Note: the PDK is modified. The flow below ran on IHP SG13G2 with a modified .lib file, in which the cells' delays, pin capacitances and power were randomly rescaled. The results are therefore not those of the original IHP SG13G2. The other PDK files (.lef, .gds, wire RC) are unchanged.

<file path="src/rtl/tt_sweep_capture.sv">
// Sweeps all 2^N_IN input patterns onto a combinational function, captures its
// truth table, counts ones and compares against a latched expected signature.
module tt_sweep_capture #(
  parameter int N_IN   = 7,
  parameter int SETTLE = 1
) (
  input  logic         clk,
  input  logic         rst_n,
  input  logic         start,
  input  logic [127:0] exp_tt,
  output logic [6:0]   x_out,
  input  logic         f_in,
  output logic         busy,
  output logic         done,
  output logic [127:0] tt,
  output logic [7:0]   ones,
  output logic         match
);

  localparam int         DEPTH    = 1 << N_IN;
  localparam logic [6:0] LAST_IDX = 7'(DEPTH - 1);
  localparam logic [3:0] SETTLE_C = 4'(SETTLE);

  typedef enum logic [1:0] {
    IDLE = 2'd0,
    RUN  = 2'd1,
    DONE = 2'd2
  } state_t;

  state_t         state_r;
  logic [6:0]     idx_r;
  logic [3:0]     hold_r;
  logic [127:0]   tt_r;
  logic [127:0]   exp_r;
  logic [7:0]     ones_r;
  logic           match_r;
  logic           busy_r;
  logic           done_r;
  logic [127:0]   tt_upd_s;

  assign x_out = idx_r;
  assign busy  = busy_r;
  assign done  = done_r;
  assign tt    = tt_r;
  assign ones  = ones_r;
  assign match = match_r;

  // Table as it will look once the current pattern's bit is written, so the
  // final compare sees the bit sampled on the last edge.
  always_comb begin
    tt_upd_s        = tt_r;
    tt_upd_s[idx_r] = f_in;
  end

  // Sweep controller: pattern stepping, settle hold, capture and compare.
  always_ff @(posedge clk or negedge rst_n) begin
    if (!rst_n) begin
      state_r <= IDLE;
      idx_r   <= 7'd0;
      hold_r  <= 4'd0;
      tt_r    <= 128'd0;
      exp_r   <= 128'd0;
      ones_r  <= 8'd0;
      match_r <= 1'b0;
      busy_r  <= 1'b0;
      done_r  <= 1'b0;
    end else begin
      case (state_r)
        IDLE, DONE: begin
          if (start) begin
            state_r <= RUN;
            busy_r  <= 1'b1;
            done_r  <= 1'b0;
            tt_r    <= 128'd0;
            ones_r  <= 8'd0;
            match_r <= 1'b0;
            exp_r   <= exp_tt;
            idx_r   <= 7'd0;
            hold_r  <= 4'd0;
          end
        end
        RUN: begin
          if (hold_r == SETTLE_C) begin
            tt_r   <= tt_upd_s;
            ones_r <= ones_r + {7'd0, f_in};
            hold_r <= 4'd0;
            if (idx_r == LAST_IDX) begin
              state_r <= DONE;
              busy_r  <= 1'b0;
              done_r  <= 1'b1;
              match_r <= (tt_upd_s == exp_r);
            end else begin
              idx_r <= idx_r + 7'd1;
            end
          end else begin
            hold_r <= hold_r + 4'd1;
          end
        end
        default: begin
          state_r <= IDLE;
          busy_r  <= 1'b0;
          done_r  <= 1'b0;
        end
      endcase
    end
  end

endmodule

</file>
<file path="config.mk">
export PLATFORM = ihp-sg13g2
export DESIGN_NAME = tt_sweep_capture
export DESIGN_NICKNAME = d
export VERILOG_FILES = /design/src/rtl/tt_sweep_capture.sv
export SDC_FILE = /design/constraint.sdc
export NUM_CORES = 1
export LEC_CHECK = 0
export BUFFER_PORTS_ARGS = -buffer_cell sg13g2_buf_4
export CORE_MARGIN = 22
export CORE_UTILIZATION = 59
export CTS_BUF_LIST = sg13g2_buf_4 sg13g2_buf_8
export CTS_CLUSTER_DIAMETER = 40
export CTS_CLUSTER_SIZE = 7
export DETAILED_ROUTE_END_ITERATION = 10
export LIB_FILES = /design/modified/sg13g2_stdcell_typ_1p20V_25C.lib
export PLACE_DENSITY = 0.83
export SETUP_SLACK_MARGIN = 0.5
export SLEW_MARGIN = 20
export SYNTH_ARGS = -nofsm -noshare
export SYNTH_HDL_FRONTEND = slang
export SYNTH_SLANG_ARGS = --single-unit
export TNS_END_PERCENT = 20
</file>
<file path="constraint.sdc">
create_clock -name clk -period 1.67 [get_ports clk]
set_clock_uncertainty 0.05 [all_clocks]
set_input_delay 0.334 -clock clk [delete_from_list [all_inputs] [get_ports clk]]
set_output_delay 0.334 -clock clk [all_outputs]
set_load 0.005 [all_outputs]
</file>
<file path="ihp-sg13g2_excerpts/config.mk">
# Excerpt of ihp-sg13g2/config.mk
# The design's config.mk overrides what is set with ?=.
export DONT_USE_CELLS += \
sg13g2_lgcp_1 \
sg13g2_sighold \
sg13g2_slgcp_1 \
sg13g2_dfrbp_2
export CORE_MARGIN ?= 17.5
export PLACE_DENSITY ?= 0.65
export MIN_ROUTING_LAYER    ?= Metal2
export MAX_ROUTING_LAYER    ?= Metal5
</file>
<file path="ihp-sg13g2_excerpts/tech.lef">
# Excerpt of ihp-sg13g2/lef/sg13g2_tech.lef
LAYER Metal2
  TYPE ROUTING ;
  DIRECTION VERTICAL ;
  PITCH 0.48 ;
  WIDTH 0.20 ;
END Metal2
LAYER Metal3
  TYPE ROUTING ;
  DIRECTION HORIZONTAL ;
  PITCH 0.42 ;
  WIDTH 0.20 ;
END Metal3
LAYER Metal4
  TYPE ROUTING ;
  DIRECTION VERTICAL ;
  PITCH 0.48 ;
  WIDTH 0.20 ;
END Metal4
LAYER Metal5
  TYPE ROUTING ;
  DIRECTION HORIZONTAL ;
  PITCH 0.42 ;
  WIDTH 0.20 ;
END Metal5
# Excerpt of ihp-sg13g2/lef/sg13g2_stdcell.lef
SITE CoreSite
  CLASS CORE ;
  SIZE 0.48 BY 3.78 ;
END CoreSite
</file>
<file path="ihp-sg13g2_excerpts/setRC.tcl">
# Excerpt of ihp-sg13g2/setRC.tcl
# Resistance in kohm and capacitance in pF, per um of wire. Final timing uses extracted values instead.
set_layer_rc -layer Metal2 -resistance 2.53519E-03 -capacitance 1.69121E-04
set_layer_rc -layer Metal3 -resistance 1.54329E-03 -capacitance 1.82832E-04
set_layer_rc -layer Metal4 -resistance 6.31424E-04 -capacitance 1.66454E-04
set_layer_rc -layer Metal5 -resistance 6.84051E-04 -capacitance 8.57431E-05
set_wire_rc -signal -resistance 2.07259E-03 -capacitance 1.73072E-04
set_wire_rc -clock -resistance 2.48603E-03 -capacitance 1.44812E-04
</file>
<file path="ihp-sg13g2_excerpts/modified/cells.lib">
/* Modified .lib (not the original IHP SG13G2 values) */
/* An excerpt, not the whole library; the values are the modified ones that the flow read. Cells:
   for some kinds of gate, the type with the most total area after synthesis of run 1. Some cells of
   the worst setup path after synthesis of run 1 are included. Some of that path's arcs have their
   delay table, with only the index points near the path's slews and loads. Where several tables fit
   an arc's edges, the slowest sets its delay; tables that set no delay on this path are left out.
   The other tables are samples, cut to their first index points. Everything else is left out. */
/* /design/modified/sg13g2_stdcell_typ_1p20V_25C.lib (modified) */
library (sg13g2_stdcell_typ_1p20V_25C) {
  delay_model : table_lookup;
  capacitive_load_unit (1,pf);
  leakage_power_unit : "1pW";
  time_unit : "1ns";
  voltage_unit : "1V";
  nom_voltage : 1.2;
  power_lut_template (POWER_7x7ds1) {
    variable_1 : input_transition_time;
    variable_2 : total_output_net_capacitance;
  }
  lu_table_template (TIMING_DELAY_7x7ds1) {
    variable_1 : input_net_transition;
    variable_2 : total_output_net_capacitance;
  }
  power_lut_template (passive_POWER_7x1ds1) {
    variable_1 : input_transition_time;
  }
  cell (sg13g2_a21o_1) {
    area : 12.7008;
    pin (X) {
      direction : "output";
      function : "((A1*A2)+B1)";
      timing () {
        related_pin : "A2";
        timing_sense : positive_unate;
        timing_type : combinational;
        when : "!B1";
        cell_rise (TIMING_DELAY_7x7ds1) {
          index_1 ("0.0186, 0.0966, 0.174");
          index_2 ("0.001, 0.0234, 0.039");
          values ( \
            "0.0516614, 0.0947196, 0.121502", \
            "0.0719257, 0.115242, 0.142023", \
            "0.0867243, 0.130709, 0.157534" \
          );
        }
      }
    }
    pin (A1) {
      direction : "input";
      capacitance : 0.00271758;
    }
    pin (A2) {
      direction : "input";
      capacitance : 0.00280734;
    }
    pin (B1) {
      direction : "input";
      capacitance : 0.00263163;
    }
  }
  cell (sg13g2_a22oi_1) {
    area : 10.8486;
    cell_leakage_power : 119.424;
    pin (Y) {
      direction : "output";
      function : "!((A1*A2)+(B1*B2))";
    }
    pin (A1) {
      direction : "input";
      capacitance : 0.00310361;
    }
    pin (A2) {
      direction : "input";
      capacitance : 0.00309569;
    }
    pin (B1) {
      direction : "input";
      capacitance : 0.00303787;
    }
    pin (B2) {
      direction : "input";
      capacitance : 0.00301539;
    }
  }
  cell (sg13g2_and2_1) {
    area : 9.072;
    cell_leakage_power : 100.455;
    pin (X) {
      direction : "output";
      function : "(A*B)";
      timing () {
        related_pin : "A";
        timing_sense : positive_unate;
        timing_type : combinational;
        cell_rise (TIMING_DELAY_7x7ds1) {
          index_1 ("0.0186, 0.0966, 0.174");
          index_2 ("0.001, 0.0234");
          values ( \
            "0.0609937, 0.124275", \
            "0.0906082, 0.154785", \
            "0.110042, 0.174979" \
          );
        }
      }
    }
    pin (A) {
      direction : "input";
      capacitance : 0.00312735;
    }
    pin (B) {
      direction : "input";
      capacitance : 0.00311943;
    }
  }
  cell (sg13g2_buf_1) {
    area : 7.2576;
    cell_leakage_power : 60.6744;
    pin (X) {
      direction : "output";
      function : "A";
    }
    pin (A) {
      direction : "input";
      capacitance : 0.00307821;
    }
  }
  cell (sg13g2_buf_4) {
    area : 14.5152;
    pin (X) {
      direction : "output";
      function : "A";
      timing () {
        related_pin : "A";
        timing_sense : positive_unate;
        timing_type : combinational;
        cell_fall (TIMING_DELAY_7x7ds1) {
          index_1 ("0.0186, 0.0966");
          index_2 ("0.001, 0.0936");
          values ( \
            "0.0399645, 0.0810534", \
            "0.0639009, 0.105635" \
          );
        }
      }
    }
    pin (A) {
      direction : "input";
      capacitance : 0.00503492;
    }
  }
  cell (sg13g2_dfrbpq_1) {
    area : 48.9888;
    cell_leakage_power : 428.833;
    pin (Q) {
      direction : "output";
      function : "IQ";
      timing () {
        related_pin : "CLK";
        timing_sense : non_unate;
        timing_type : rising_edge;
        cell_fall (TIMING_DELAY_7x7ds1) {
          index_1 ("0.0186, 0.0966");
          index_2 ("0.001, 0.0234, 0.039");
          values ( \
            "0.141942, 0.192389, 0.224233", \
            "0.176542, 0.227105, 0.259075" \
          );
        }
      }
    }
    pin (CLK) {
      direction : "input";
      capacitance : 0.0026312;
      internal_power () {
        rise_power (passive_POWER_7x1ds1) {
          index_1 ("0.0186, 0.0966");
          values ( \
            "0.0167911, 0.016204" \
          );
        }
      }
    }
    pin (D) {
      direction : "input";
      capacitance : 0.00134864;
    }
    pin (RESET_B) {
      direction : "input";
      capacitance : 0.00483233;
    }
    ff (IQ,IQN) {
      clear : "RESET_B'";
      clocked_on : "CLK";
      next_state : "D";
    }
  }
  cell (sg13g2_inv_1) {
    area : 5.4432;
    cell_leakage_power : 33.3917;
    pin (Y) {
      direction : "output";
      function : "!(A)";
      timing () {
        related_pin : "A";
        timing_sense : negative_unate;
        timing_type : combinational;
        cell_rise (TIMING_DELAY_7x7ds1) {
          index_1 ("0.0186, 0.0966");
          index_2 ("0.001, 0.0234, 0.039");
          values ( \
            "0.0187139, 0.0772562, 0.116605", \
            "0.0362484, 0.115915, 0.156831" \
          );
        }
      }
    }
    pin (A) {
      direction : "input";
      capacitance : 0.00341227;
    }
  }
  cell (sg13g2_mux2_1) {
    area : 18.144;
    cell_leakage_power : 155.194;
    pin (X) {
      direction : "output";
      function : "(!S*A0)+(S*A1)";
      timing () {
        related_pin : "S";
        timing_sense : negative_unate;
        timing_type : combinational;
        when : "(A0 * !A1)";
        cell_fall (TIMING_DELAY_7x7ds1) {
          index_1 ("0.0966, 0.174, 0.3294");
          index_2 ("0.001, 0.0234, 0.039");
          values ( \
            "0.158233, 0.218957, 0.252306", \
            "0.177805, 0.238421, 0.271907", \
            "0.205879, 0.266582, 0.299976" \
          );
        }
      }
      internal_power () {
        related_pin : "S";
        rise_power (POWER_7x7ds1) {
          index_1 ("0.0186, 0.0966");
          index_2 ("0.001, 0.0234, 0.039");
          values ( \
            "0.0105291, 0.0109705, 0.0110024", \
            "0.0104231, 0.0108422, 0.01091" \
          );
        }
      }
    }
    pin (A0) {
      direction : "input";
      capacitance : 0.00319763;
    }
    pin (A1) {
      direction : "input";
      capacitance : 0.0033173;
    }
    pin (S) {
      direction : "input";
      capacitance : 0.00580786;
    }
  }
  cell (sg13g2_nand2_1) {
    area : 7.2576;
    cell_leakage_power : 74.746;
    pin (Y) {
      direction : "output";
      function : "!(A*B)";
    }
    pin (A) {
      direction : "input";
      capacitance : 0.00297251;
    }
    pin (B) {
      direction : "input";
      capacitance : 0.00306746;
    }
  }
  cell (sg13g2_nand4_1) {
    area : 10.8864;
    pin (Y) {
      direction : "output";
      function : "!(A*B*C*D)";
      timing () {
        related_pin : "A";
        timing_sense : negative_unate;
        timing_type : combinational;
        cell_fall (TIMING_DELAY_7x7ds1) {
          index_1 ("0.0186, 0.0966");
          index_2 ("0.001, 0.0234, 0.039");
          values ( \
            "0.0422852, 0.174795, 0.265449", \
            "0.06163, 0.199431, 0.290424" \
          );
        }
      }
    }
    pin (A) {
      direction : "input";
      capacitance : 0.00295716;
    }
    pin (B) {
      direction : "input";
      capacitance : 0.00310065;
    }
    pin (C) {
      direction : "input";
      capacitance : 0.00311994;
    }
    pin (D) {
      direction : "input";
      capacitance : 0.00308932;
    }
  }
  cell (sg13g2_nor2_1) {
    area : 7.2576;
    cell_leakage_power : 63.0219;
    pin (Y) {
      direction : "output";
      function : "!(A+B)";
    }
    pin (A) {
      direction : "input";
      capacitance : 0.0044698;
    }
    pin (B) {
      direction : "input";
      capacitance : 0.00429102;
    }
  }
  cell (sg13g2_nor4_2) {
    area : 21.7728;
    pin (Y) {
      direction : "output";
      function : "!(A+B+C+D)";
      timing () {
        related_pin : "A";
        timing_sense : negative_unate;
        timing_type : combinational;
        cell_rise (TIMING_DELAY_7x7ds1) {
          index_1 ("0.0966, 0.174");
          index_2 ("0.001, 0.0468, 0.078");
          values ( \
            "0.0806294, 0.243151, 0.352326", \
            "0.0904553, 0.254676, 0.363975" \
          );
        }
      }
    }
    pin (A) {
      direction : "input";
      capacitance : 0.00846555;
    }
    pin (B) {
      direction : "input";
      capacitance : 0.00840423;
    }
    pin (C) {
      direction : "input";
      capacitance : 0.00833793;
    }
    pin (D) {
      direction : "input";
      capacitance : 0.00813494;
    }
  }
  cell (sg13g2_o21ai_1) {
    area : 9.072;
    cell_leakage_power : 107.644;
    pin (Y) {
      direction : "output";
      function : "!((A1+A2)*B1)";
      timing () {
        related_pin : "A1";
        timing_sense : negative_unate;
        timing_type : combinational;
        cell_rise (TIMING_DELAY_7x7ds1) {
          index_1 ("0.0186, 0.0966, 0.174");
          index_2 ("0.001, 0.0234, 0.039");
          values ( \
            "0.0441154, 0.147594, 0.218449", \
            "0.0629299, 0.168981, 0.240024", \
            "0.0751634, 0.187285, 0.258587" \
          );
        }
      }
      internal_power () {
        related_pin : "B1";
        rise_power (POWER_7x7ds1) {
          index_1 ("0.0186, 0.0966, 0.174");
          index_2 ("0.001, 0.0234, 0.039");
          values ( \
            "0.00172614, 0.00224959, 0.00224182", \
            "0.00156982, 0.00200902, 0.00204874", \
            "0.00172095, 0.00186158, 0.00200056" \
          );
        }
      }
    }
    pin (A1) {
      direction : "input";
      capacitance : 0.00418072;
    }
    pin (A2) {
      direction : "input";
      capacitance : 0.00414234;
    }
    pin (B1) {
      direction : "input";
      capacitance : 0.00397994;
    }
  }
  cell (sg13g2_or2_1) {
    area : 9.072;
    cell_leakage_power : 118.342;
    pin (X) {
      direction : "output";
      function : "(A+B)";
      timing () {
        related_pin : "A";
        timing_sense : positive_unate;
        timing_type : combinational;
        cell_rise (TIMING_DELAY_7x7ds1) {
          index_1 ("0.0186, 0.0966, 0.174");
          index_2 ("0.001, 0.0234");
          values ( \
            "0.0293107, 0.0636173", \
            "0.0486358, 0.0832146", \
            "0.0610984, 0.0961293" \
          );
        }
      }
    }
    pin (A) {
      direction : "input";
      capacitance : 0.00325875;
    }
    pin (B) {
      direction : "input";
      capacitance : 0.0030322;
    }
  }
  cell (sg13g2_xor2_1) {
    area : 14.5152;
    cell_leakage_power : 133.068;
    pin (X) {
      direction : "output";
      function : "(A^B)";
      timing () {
        related_pin : "A";
        timing_sense : non_unate;
        timing_type : combinational;
        cell_rise (TIMING_DELAY_7x7ds1) {
          index_1 ("0.0186, 0.0966, 0.174");
          index_2 ("0.001, 0.0234");
          values ( \
            "0.0399338, 0.129654", \
            "0.0593909, 0.152162", \
            "0.071298, 0.171108" \
          );
        }
      }
    }
    pin (A) {
      direction : "input";
      capacitance : 0.00637725;
    }
    pin (B) {
      direction : "input";
      capacitance : 0.00570053;
    }
  }
}
</file>
(results with the modified .lib)
# Word level (Yosys, flattened, before mapping)
# Cells that the tools add are included.
# word_totals
reg_bits	280
word_cells	64
out_inout_bits	146
# op_classes
n_eq_ne	9
n_reduce_logical	10
n_mux	31
magnitude_cmp	2
add_sub_neg	3
# ops
op	n
$mux W128	2
$pmux W128 S2	1
$bwmux W128	1
$eq A128 B128 Y1	1
$mux W7	3
$mux W8	2
$pmux W8 S2	1
$pmux W7 S2	1
$mux W1	9
$add A8 B1 Y8	1
$lt A7 B8 Y1 const B	1
$mux W4	2
$ne A2 B2 Y1 const B	4
$pmux W4 S2	1
$reduce_and A4 Y1	2
$add A7 B1 Y7 const B	1
$demux W1 S7	1
$eq A7 B7 Y1 const B	1
$ge A7 B1 Y1 const B	1
$mux W2	3
$pmux W1 S2	3
$reduce_and A3 Y1	2
$add A4 B1 Y4 const B	1
$eq A4 B1 Y1 const B	1
other kinds (8)	9

# Depth between registers and ports, before layout
# Gate-level depths: netlist of run 1.
# depth
word_depth	9
depth_mapped	13
mapped_depth_nobuf	9

# Worst setup path before layout of run 1
# OpenSTA, ideal clock, no wires.
# synth_path
path_kind	flip-flop to flip-flop
start	reg idx_r[5], in the netlist x_out[5]
end	reg match_r, in the netlist match
path_slack_ps	271
path_stages_with_launch	13
arrival_ps	1245
setup_time_ps	105
path_cell_list	dfrbpq_1 -> buf_16 -> nand2b_1 -> buf_4 -> buf_4 -> nor4_1 -> mux2_1 -> a22oi_1 -> nand4_1 -> nor4_2 -> nand4_1 -> nor4_2 -> a21o_1
# synth_via
elab_chain_len	9
elab_cells_between_ends	13
# synth_lines
element	line_no	source
from (decl)	31	logic [6:0] idx_r;
from (signal assigned)	93	idx_r <= idx_r + 7'd1;
$lt A7 B8 Y1 (not written as such) / $ge A7 B1 Y1 (equally long branches)	52	tt_upd_s[idx_r] = f_in;
$logic_and A1 B1 Y1 (not written as such)	52	
$mux W1 (not written as such)	52	
$demux W1 S7	52	
$bwmux W128	52	
$eq A128 B128 Y1	91	match_r <= (tt_upd_s == exp_r);
$mux W1	87	if (idx_r == LAST_IDX) begin
$mux W1	83	if (hold_r == SETTLE_C) begin
$pmux W1 S2	68	case (state_r)
to (signal assigned)	91	
to (decl)	36	logic match_r;
# Several ways; a longest one is shown, not always the timed one. The select of a mux whose other input is x is not followed.
# A chain may end at the register's enable or synchronous reset.

# Final worst setup path of run 1
# layout_path
start	reg idx_r[0], in the netlist x_out[0]
end	reg tt_r[11], in the netlist tt[11]
# layout_via
elab_chain_len	7
elab_cells_between_ends	8
# layout_lines
element	line_no	source
$lt A7 B8 Y1 (not written as such) / $ge A7 B1 Y1 (equally long branches)	52	
$logic_and A1 B1 Y1 (not written as such)	52	
$mux W1 (not written as such)	52	
$demux W1 S7 (*)	52	
$bwmux W128 (*)	52	
$mux W128 (*)	83	
$pmux W128 S2 (*)	68	
to (signal assigned)	84	tt_r <= tt_upd_s;
to (decl)	33	logic [127:0] tt_r;
# Mark *: on every way between the ends. The rest lies on a longest branch, timed or not. The select of a mux whose other input is x is not followed.

# Use of the excerpt's cells after synthesis of run 1
# synth_cell_usage
lib_cell	n	area_um2
dfrbpq_1	278	13618.9
o21ai_1	337	3057.3
mux2_1	148	2685.3
nand2_1	193	1400.7
and2_1	101	916.3
buf_1	111	805.6
nor2_1	87	631.4
a22oi_1	54	585.8
nand4_1	50	544.3
inv_1	95	517.1
xor2_1	25	362.9
buf_4	24	348.4
a21o_1	18	228.6
or2_1	22	199.6
nor4_2	5	108.9
types not in the excerpt (21)	323	3572.6
total	1871	29583.6

# Cell delays on the worst setup path before layout of run 1
# OpenSTA, ideal clock, no wires.
# synth_path_start
path_kind	flip-flop to flip-flop
launch_clock_arrival_ns	0.0000
# synth_path_arcs
lib_cell	pins	edge_in_out	in_slew_ns	fanout	load_pF	cell_delay_ns
dfrbpq_1	CLK->Q	rise->fall	0.0000	2	0.0278	0.1931
buf_16	A->X	fall->fall	0.0844	6	0.0371	0.0646
nand2b_1	A_N->Y	fall->fall	0.0160	1	0.0048	0.0577
buf_4	A->X	fall->fall	0.0319	6	0.0272	0.0557
buf_4	A->X	fall->fall	0.0229	10	0.0480	0.0622
nor4_1	B->Y	fall->rise	0.0324	3	0.0134	0.1555
mux2_1	S->X	rise->fall	0.1664	2	0.0072	0.1927
a22oi_1	A2->Y	fall->rise	0.0444	1	0.0032	0.0515
nand4_1	D->Y	rise->fall	0.0430	1	0.0086	0.1121
nor4_2	A->Y	fall->rise	0.0976	1	0.0030	0.0878
nand4_1	A->Y	rise->fall	0.0561	1	0.0079	0.0930
nor4_2	D->Y	fall->rise	0.0935	1	0.0028	0.0571
a21o_1	A2->X	rise->rise	0.0555	1	0.0013	0.0619
# synth_path_end
arrival_ns	1.2448
required_ns	1.5154
path_slack_ns	0.2706

(results with the modified .lib)
==> results.py, run 1 <==
metrics = {
    "drt": {
        "routed-via-count": 18200,
        "drt_iter0_drc": 2297,
        "ant_nets": 0,
        "wl_per_cell_um": 39.0,
        "drc": 0,
        "drt-pass1-iter-count": 5,
        "totalWireLength_um": 97700,
        "vias_per_cell": 7.26,
    },
    "place": {
        "globalplace.congestion": 0.711,
        "hpwl_um": 76300,
        "dp_cells": 2270,
        "postPlaceCellArea_sq_um": 34400,
        "port_buffers": 277,
    },
    "sta": {
        "max_freq_mhz": 646,
        "slew_violations": 0,
        "rsz0062_at_grt": "yes",
        "hold_slack_ps": 198,
        "setup_viol": 0,
        "fin_crit_sh_pct": 92.7,
        "fin_crit_ps": 1550,
        "tightest_slew_ps": 230,
        "finalHoldViolCount": 0,
        "tns_ps": 0,
        "drv_fanout": 0,
        "slew-limit-headroom_pct": 90.8,
    },
    "power_and_ir_drop": {
        "combPwrFrac_pct": 22.9,
        "vdd_ir_drop_max_uv": 22100,
        "power_density_nw_per_um2": 795,
        "power_switching_share_pct": 24.5,
        "netSwitchingPower_mw": 7.38,
        "leakagePower_nw": 684,
        "p_int_mw": 22.7,
        "p_clk_share_pct": 19.3,
        "seq_power_share_pct": 57.7,
    },
    "critical_path": {
        "cp-end-kind": "flip-flop",
        "cp_top_family": "buffers and inverters",
        "cp-start-kind": "flip-flop",
        "crit_type": "reg2reg",
        "crit_path_cell_trace": "buf_4, nand3b_1, buf_1, buf_2, nand3b_1, buf_1, buf_1, buf_1, buf_1, buf_1, buf_1, buf_1, buf_1, buf_1, buf_2, buf_2, buf_2, buf_1, buf_2, and2_1, o21ai_1, o21ai_1",
        "crit_fanout": 8,
        "crit_buf_inv": 17,
        "crit_top_cell": "buf_1",
        "slowest_delay_ps": 190,
        "required_ps": 1710,
        "cp.arrival_ps": 1580,
        "cpMaxStageDelayCell": "dfrbpq_2",
    },
    "global_routing": {
        "overflow": 0,
        "grt_max_degree": 9,
        "grt_pass1_vias": 17000,
        "grt_pass1_wl_um": 136000,
        "grt_usage_pct": 16.9,
        "antenna_found_initial": 0,
    },
    "logic_synthesis": {
        "synth_ff_type": "dfrbpq_1",
        "synthTopCellsByArea": "dfrbpq_1, o21ai_1, mux2_1",
        "seq_area_frac_synth_pct": 46.0,
        "synthTopCellsByCount": "o21ai_1, dfrbpq_1, nand2_1, mux2_1, buf_1",
        "yosysMostFrequentCell": "o21ai_1",
        "synthCells": 1871,
        "synth.distinct_cells": 36,
        "synthesis.area_sq_um": 29600,
        "synth_top_area_cell": "dfrbpq_1",
        "syn_avg_cell_area_sq_um": 15.8,
        "syn_nets": 2003,
        "ys.warnings.count": 1,
        "yosysTopAreaCellShare_pct": 46.0,
        "synth-seq-cells": 278,
    },
    "cells_and_area": {
        "design_area_sq_um": 37900,
        "final_nets": 2602,
        "antenna_cells": 0,
        "layout.cells.non_filler": 2505,
        "area_growth_pct": 28.0,
        "layout-drive-gt1-share_pct": 23.5,
        "final_util_pct": 75.9,
    },
    "hold_path": {
        "min_path_type": "in2reg",
    },
    "clocking": {
        "clock_path_buffers": 3,
        "cts_max_level": 3,
        "cts_buffers": 61,
        "holdBufCountCts": 0,
        "clkSlewWorstSetupHoldPaths_ps": 20,
        "insertion_delay_ps": 200,
        "clock_sinks": 278,
        "root_buffer": "buf_8",
        "cts_tree": "done",
    },
    "floorplanning": {
        "fp-row-count": 59,
        "initial_core_util_pct": 59.3,
        "die_w_um": 268,
        "nWellTaps": 0,
        "die_y_um": 268,
        "core_sq_um": 49900,
        "die_area_sq_um": 71800,
        "io-pin-count": 278,
    },
    "status": {
        "status": "finished clean",
    },
    "run": {
        "cap_violations": 0,
    },
}
-- state kept, by name (all words and copies together) (netlist names) --
signal,cells
exp_r,128
tt,128
ones,8
x_out,7
hold_r,4
done,1
match,1
state_r,1
-- placed cells by master, fill, tap and decap left out, types with 6 or more instances in the layout --
cell      count
dfrbpq_1    269
xnor2_1      10
nor2_2       22
buf_8        83
buf_2        74
buf_1       318
mux2_2       15
nor3_2       10
nor2b_1      12
inv_2         6
o21ai_1     337
mux2_1      133
nand2b_1     11
and2_2        6
nand2_2      16
nand4_1      50
nor4_1       35
or2_1        20
a21oi_1      50
nor3_1       22
or4_1        10
dfrbpq_2      9
xor2_1       25
nor2_1       78
nand2_1     177
nand3_1      52
inv_1       103
a22oi_1      54
and2_1       95
nor4_2       21
nand3b_1     23
buf_4       310
a21o_1       18
-- power by group through the flow --
stage	Sequential, mW	Combinational [mW]	Clock, mW
global placement	17.4	5.82	0
detailed placement	17.4	5.98	0
floorplan	17.0	4.08	0
CTS	17.3	6.36	5.77
global route	17.5	7.19	6.04
finish	17.4	6.91	5.82
-- worst min-delay path: stages --
cell and delay [ps]:
buf_4 40, nand2_1 20, o21ai_1 20
-- cell families after synthesis --
group	after synthesis	share of synthesized area, %
AND/OR/NAND/NOR	683	20.9
AO/OA/AOI/OAI	462	14.7
flip-flops	278	46.0
buffers and inverters	265	7.48
multiplexers	148	9.08
XOR/XNOR	35	1.72
-- layer usage --
metal	vias up	wire, um	global-route usage, %
Metal2	8188	38800	37.8
Metal1	7974	-	-
Metal4	249	15200	4.56
Metal5	-	2760	0.553
Metal3	1771	40900	26.3
-- worst paths after layout --
kind                            start   endpoint  slack (ps)  cells past startpoint
max reg2reg                  x_out[0]     tt[11]         120                     22
max in group asynchronous       rst_n      tt[5]         830                      5
min reg2reg                 hold_r[3]  hold_r[3]         210                      1
min                        exp_tt[80]  exp_r[80]         200                      3
min in group asynchronous       rst_n  exp_r[74]         370                      2
max                          x_out[0]     tt[11]         120                     22
-- through the flow --
| step | power (mW) | worst slack [ps] |
|---|---|---|
| 2_1_floorplan | 21.0 | 382 |
| 3_3_place_gp | 23.2 | 45.3 |
| 3_5_place_dp | 23.4 | 52.8 |
| 4_1_cts | 29.5 | 226 |
| 5_1_grt | 30.7 | 76.0 |
| 6_report | 30.1 | 121 |
-- area by class of cell --
type,instances,area [sq um]
repair buffers,705,7630
fillers,2003,12000
clock buffers,80,1810
multi-input cells,1328,14100
clock inverters,18,132
inverters,96,526
flip-flops and latches,278,13600
-- repair_timing --
| item | CTS | global route |
|---|---|---|
| setup buffers | 110 | 27 |
| endpoints found under the setup margin | 123 | 120 |
| resized for setup | 84 | 51 |
| pin swaps | 34 | 14 |
Power figures use the tool's default switching activity.
==> run 2, diff against run 1 <==
--- a/config.mk
+++ b/config.mk
@@ -7,13 +7,13 @@
 export LEC_CHECK = 0
 export BUFFER_PORTS_ARGS = -buffer_cell sg13g2_buf_4
 export CORE_MARGIN = 22
-export CORE_UTILIZATION = 59
+export CORE_UTILIZATION = 42
 export CTS_BUF_LIST = sg13g2_buf_4 sg13g2_buf_8
 export CTS_CLUSTER_DIAMETER = 40
 export CTS_CLUSTER_SIZE = 7
 export DETAILED_ROUTE_END_ITERATION = 10
 export LIB_FILES = /design/modified/sg13g2_stdcell_typ_1p20V_25C.lib
-export PLACE_DENSITY = 0.83
+export PLACE_DENSITY = 0.62
 export SETUP_SLACK_MARGIN = 0.5
 export SLEW_MARGIN = 20
 export SYNTH_ARGS = -nofsm -noshare
(results with the modified .lib)
==> run 2 against run 1 <==
Design area increased by 0.43%; count of clock-buffer cells in the layout shrank 1; die area up 33%; utilization is 22 points lower; power up 0.30%; sequential power barely moved; combinational power is 1% lower.
==> results.py, run 2 (same netlist as run 1, synthesis figures left out) <==
metrics = {
    "sta": {
        "fin_crit_sh_pct": 91.0,
        "tns_ps": 0,
        "setup_viol": 0,
        "rsz0062_at_grt": "yes",
        "fin_crit_ps": 1520,
        "slew-limit-headroom_pct": 90.6,
        "setup_slack_ps": 151,
        "max_freq_mhz": 658,
        "tightest_slew_ps": 236,
        "finalHoldViolCount": 0,
        "slew_violations": 0,
        "drv_fanout": 0,
    },
    "power_and_ir_drop": {
        "p_clk_share_pct": 19.8,
        "seq_power_share_pct": 57.6,
        "combPwrFrac_pct": 22.7,
        "power_density_nw_per_um2": 794,
        "power_switching_share_pct": 24.4,
        "p_int_mw": 22.8,
        "leakagePower_nw": 1360,
        "vdd_ir_drop_max_uv": 44000,
        "netSwitchingPower_mw": 7.37,
    },
    "clocking": {
        "cts_tree": "done",
        "clkSlewWorstSetupHoldPaths_ps": 20,
        "clock_path_buffers": 3,
        "cts_buffers": 65,
        "cts_max_level": 3,
        "insertion_delay_ps": 210,
        "root_buffer": "buf_8",
        "clock_sinks": 278,
        "holdBufCountCts": 0,
    },
    "place": {
        "pre_cts_ws_ps": 68.2,
        "hpwl_um": 83200,
        "globalplace.congestion": 0.671,
        "port_buffers": 277,
    },
    "hold_path": {
        "min_path_type": "in2reg",
    },
    "cells_and_area": {
        "area_growth_pct": 28.5,
        "final_cell_mix": "o21ai_1, buf_1, buf_4, dfrbpq_1, nand2_1",
        "final_common_cell": "o21ai_1",
        "antenna_cells": 0,
        "num-fill-cells": 3944,
        "final_nets": 2617,
        "layout-drive-gt1-share_pct": 24.0,
    },
    "critical_path": {
        "cp_top_family": "simple AND/OR/NAND/NOR gates",
        "cpMaxStageDelayCell": "dfrbpq_2",
        "cp.arrival_ps": 1570,
        "crit_buf_inv": 3,
        "crit_type": "reg2reg",
        "required_ps": 1720,
        "crit_fanout": 8,
        "slowest_delay_ps": 200,
        "crit_path_cell_trace": "nand2b_1, buf_4, buf_8, buf_1, nor2_2, nand2_2, a22oi_1, nand4_1, nor4_1, nand4_1, nor4_1, a21o_1",
        "cp-end-kind": "flip-flop",
        "cp-start-kind": "flip-flop",
    },
    "global_routing": {
        "overflow": 0,
        "antenna_found_initial": 0,
        "grt_usage_pct": 13.3,
        "grt_pass1_wl_um": 140000,
        "grt_pass1_vias": 16900,
        "grt_max_degree": 9,
    },
    "drt": {
        "vias_per_cell": 6.83,
        "wl_per_cell_um": 39.9,
        "drt-pass1-iter-count": 5,
        "routed-via-count": 17200,
        "drc": 0,
        "ant_nets": 0,
        "drt_iter0_drc": 1574,
        "totalWireLength_um": 100000,
    },
    "floorplanning": {
        "die_area_sq_um": 95700,
        "io-pin-count": 278,
        "die_w_um": 309,
        "initial_core_util_pct": 42.2,
        "die_y_um": 309,
        "fp-row-count": 70,
        "nWellTaps": 0,
        "core_sq_um": 70100,
    },
    "run": {
        "cap_violations": 0,
    },
    "status": {
        "status": "finished clean",
    },
}
run 2: cell type report:
type | count | area [sq um] | share of cell area [%]
inverter | 96 | 524 | 1.38
clock buffer | 79 | 1830 | 4.81
clock inverter | 21 | 163 | 0.429
sequential | 278 | 13600 | 35.9
multi-input combinational | 1328 | 14200 | 37.3
timing repair buffer | 716 | 7710 | 20.3
run 2: final timing paths:
| check | slack, ps | endpoint | startpoint | depth (start not counted) |
|---|---|---|---|---|
| worst max-delay path | 150 | match | x_out[5] | 12 |
| min in group asynchronous | 250 | exp_r[57] | rst_n | 1 |
| worst min-delay path | 190 | exp_r[24] | exp_tt[24] | 3 |
| worst max register to register | 150 | match | x_out[5] | 12 |
| worst min register to register | 210 | hold_r[3] | hold_r[3] | 1 |
| max in group asynchronous | 830 | x_out[2] | rst_n | 4 |
run 2: per-stage QoR:
stage / instance area, sq um / utilization [%] / hold WS [ps] / std cells / total power, mW
detailed placement: 34600 / 49.3 / 201 / 2300 / 23.6
finish: 38000 / 54.2 / 194 / 2518 / 30.2
global route: 38000 / 54.2 / 154 / 2518 / 31.0
floorplan: 29800 / - / 184 / 1871 / 21.0
CTS: 37500 / 53.5 / 162 / 2484 / 29.8
global placement: 34600 / 49.3 / 196 / 2300 / 23.5
run 2: tightest hold or removal path: stages:
cell,delay [ps]
buf_4,40
nand2_1,30
o21ai_1,20
run 2: routing by layer:
metal   GRT usage (%)  vias to the layer above  part of all wire [%]  routed length (um)
Metal1              -                     7998                     -                   -
Metal2           30.0                     8038                    43               43000
Metal3           22.4                     1071                    47               46800
Metal4           1.75                       97                   9.7                9780
Metal5         0.0578                        -                  0.83                 833
run 2: timing repair:
action / CTS / global route
endpoints found under the setup margin: 114 / 98
setup buffers: 84 / 34
pin swaps: 51 / 46
resized for setup: 65 / 56
run 2: power by group through the flow:
stage | Clock (mW) | Combinational, mW | Sequential, mW
after floorplan | 0 | 4.08 | 17.0
after global placement | 0 | 6.03 | 17.4
after detailed placement | 0 | 6.14 | 17.5
after CTS | 5.96 | 6.46 | 17.4
after global routing | 6.23 | 7.24 | 17.5
final | 5.97 | 6.84 | 17.4
==> run 3, diff against run 2 <==
--- a/config.mk
+++ b/config.mk
@@ -6,7 +6,6 @@
 export NUM_CORES = 1
 export LEC_CHECK = 0
 export BUFFER_PORTS_ARGS = -buffer_cell sg13g2_buf_4
-export CORE_MARGIN = 22
 export CORE_UTILIZATION = 42
 export CTS_BUF_LIST = sg13g2_buf_4 sg13g2_buf_8
 export CTS_CLUSTER_DIAMETER = 40
(results with the modified .lib)
==> run 3 against run 2 <==
Global-route usage grew 0.69 points; power is 2.5% higher; highest routed layer unchanged; via count is essentially flat; routed wire length decreased by 1.2%; worst setup slack got worse by 28 ps; the flow now finishes with violations (max-fanout violations); final cell count about the same.
==> results.py, run 3 (same netlist as run 1, synthesis figures left out) <==
metrics = {
    "status": {
        "status": "finished with violations",
        "violations": "max-fanout violations",
    },
    "clocking": {
        "insertion_delay_ps": 230,
        "cts_tree": "done",
        "cts_max_level": 4,
        "holdBufCountCts": 0,
        "clock_sinks": 278,
        "clkSlewWorstSetupHoldPaths_ps": 20,
        "cts_buffers": 77,
        "clock_path_buffers": 3,
        "root_buffer": "buf_8",
    },
    "global_routing": {
        "grt_pass1_wl_um": 139000,
        "grt_max_degree": 17,
        "grt_usage_pct": 14.0,
        "grt_pass1_vias": 17100,
        "overflow": 0,
        "antenna_found_initial": 0,
    },
    "floorplanning": {
        "die_w_um": 300,
        "nWellTaps": 0,
        "fp-row-count": 69,
        "die_area_sq_um": 90200,
        "die_y_um": 300,
        "core_sq_um": 69100,
        "initial_core_util_pct": 42.8,
        "io-pin-count": 278,
    },
    "cells_and_area": {
        "design_area_sq_um": 38100,
        "final_nets": 2611,
        "final_util_pct": 55.1,
        "final_cell_mix": "o21ai_1, buf_1, buf_4, dfrbpq_1, nand2_1",
        "num-fill-cells": 3829,
        "layout-drive-gt1-share_pct": 23.5,
        "final_common_cell": "o21ai_1",
        "area_growth_pct": 28.8,
        "antenna_cells": 0,
    },
    "power_and_ir_drop": {
        "vdd_ir_drop_max_uv": 31900,
        "power_density_nw_per_um2": 812,
        "leakagePower_nw": 1320,
        "total_power_mw": 30.9,
    },
    "drt": {
        "drt_iter0_drc": 1564,
        "totalWireLength_um": 99200,
        "vias_per_cell": 6.82,
        "wl_metal4_um": 9440,
        "dr_wl_metal3_um": 46800,
        "ant_nets": 0,
        "wl_metal2_um": 42600,
        "routed-via-count": 17200,
        "wl_per_cell_um": 39.4,
        "drt-pass1-iter-count": 5,
        "drc": 0,
    },
    "run": {
        "cap_violations": 0,
    },
    "place": {
        "postPlaceCellArea_sq_um": 34700,
        "hpwl_um": 81700,
        "port_buffers": 277,
        "pre_cts_ws_ps": -35.3,
        "globalplace.congestion": 0.630,
    },
    "sta": {
        "max_freq_mhz": 646,
        "setup_slack_ps": 123,
        "slew_violations": 0,
        "rsz0062_at_grt": "yes",
        "fin_crit_ps": 1550,
        "drv_fanout": 1,
        "tightest_slew_ps": 251,
        "finalHoldViolCount": 0,
        "fin_crit_sh_pct": 92.6,
        "setup_viol": 0,
        "slew-limit-headroom_pct": 90.0,
    },
    "hold_path": {
        "min_path_type": "in2reg",
    },
    "critical_path": {
        "cp.arrival_ps": 1610,
        "cp-start-kind": "flip-flop",
        "cp-end-kind": "flip-flop",
        "required_ps": 1740,
        "crit_fanout": 6,
        "crit_type": "reg2reg",
    },
}
-- run 3: cell count changes in the layout (fill, tap and decap cells not counted), sizes merged --
cell,change
buf,-7
inv,+8
-- run 3: layout make-up --
cell class	count	area (sq um)	area share [%]
Clock buffer	90	2060	5.40
Timing Repair Buffer	698	7570	19.9
Clock inverter	29	212	0.557
Inverter	96	526	1.38
Sequential cell	278	13600	35.8
Multi-Input combinational cell	1328	14100	37.0
-- run 3: power breakdown --
group	internal (mW)	switching, mW
logic	2.75	4.20
registers	16.5	0.931
clock network	4.15	2.45
total	23.4	7.59
-- run 3: final timing paths --
| kind | startpoint | slack [ps] | endpoint | cells past startpoint |
|---|---|---|---|---|
| min | exp_tt[15] | 170 | exp_r[15] | 3 |
| min reg2reg | hold_r[3] | 220 | hold_r[3] | 1 |
| max in group asynchronous | rst_n | 870 | exp_r[17] | 4 |
| max | x_out[1] | 120 | match | 12 |
| min in group asynchronous | rst_n | 250 | exp_r[18] | 1 |
| max reg2reg | x_out[1] | 120 | match | 12 |
-- run 3: per-layer routing --
metal | vias to the layer above | global-route usage (%) | part of all wire [%]
Metal5 | - | 0.0344 | 0.40
Metal4 | 51 | 1.87 | 9.5
Metal3 | 1081 | 24.0 | 47
Metal2 | 8065 | 30.9 | 43
Metal1 | 7991 | - | -
-- run 3: stage by stage --
| step | instances | setup TNS (ps) | hold slack, ps |
|---|---|---|---|
| floorplan | 1871 | 0 | 184 |
| global placement | 2296 | -38.2 | 194 |
| detailed placement | 2296 | -35.3 | 203 |
| CTS | 2494 | 0 | 138 |
| global route | 2519 | 0 | 122 |
| finish | 2519 | 0 | 173 |
-- run 3: worst max-delay path, cell delays in order (launching register included) --
cell	delay, ps
dfrbpq_2	180
buf_2	50
nand2b_2	90
buf_8	60
buf_8	60
nor4_2	100
mux2_2	210
a22oi_1	100
nand4_1	150
nor4_2	90
nand4_1	150
nor4_2	70
a21o_1	70
-- run 3: repair_timing --
| item | CTS | global route |
|---|---|---|
| resized for setup | 52 | 36 |
| setup endpoints to repair | 121 | 91 |
| setup buffers | 79 | 25 |
| pin swaps | 38 | 28 |
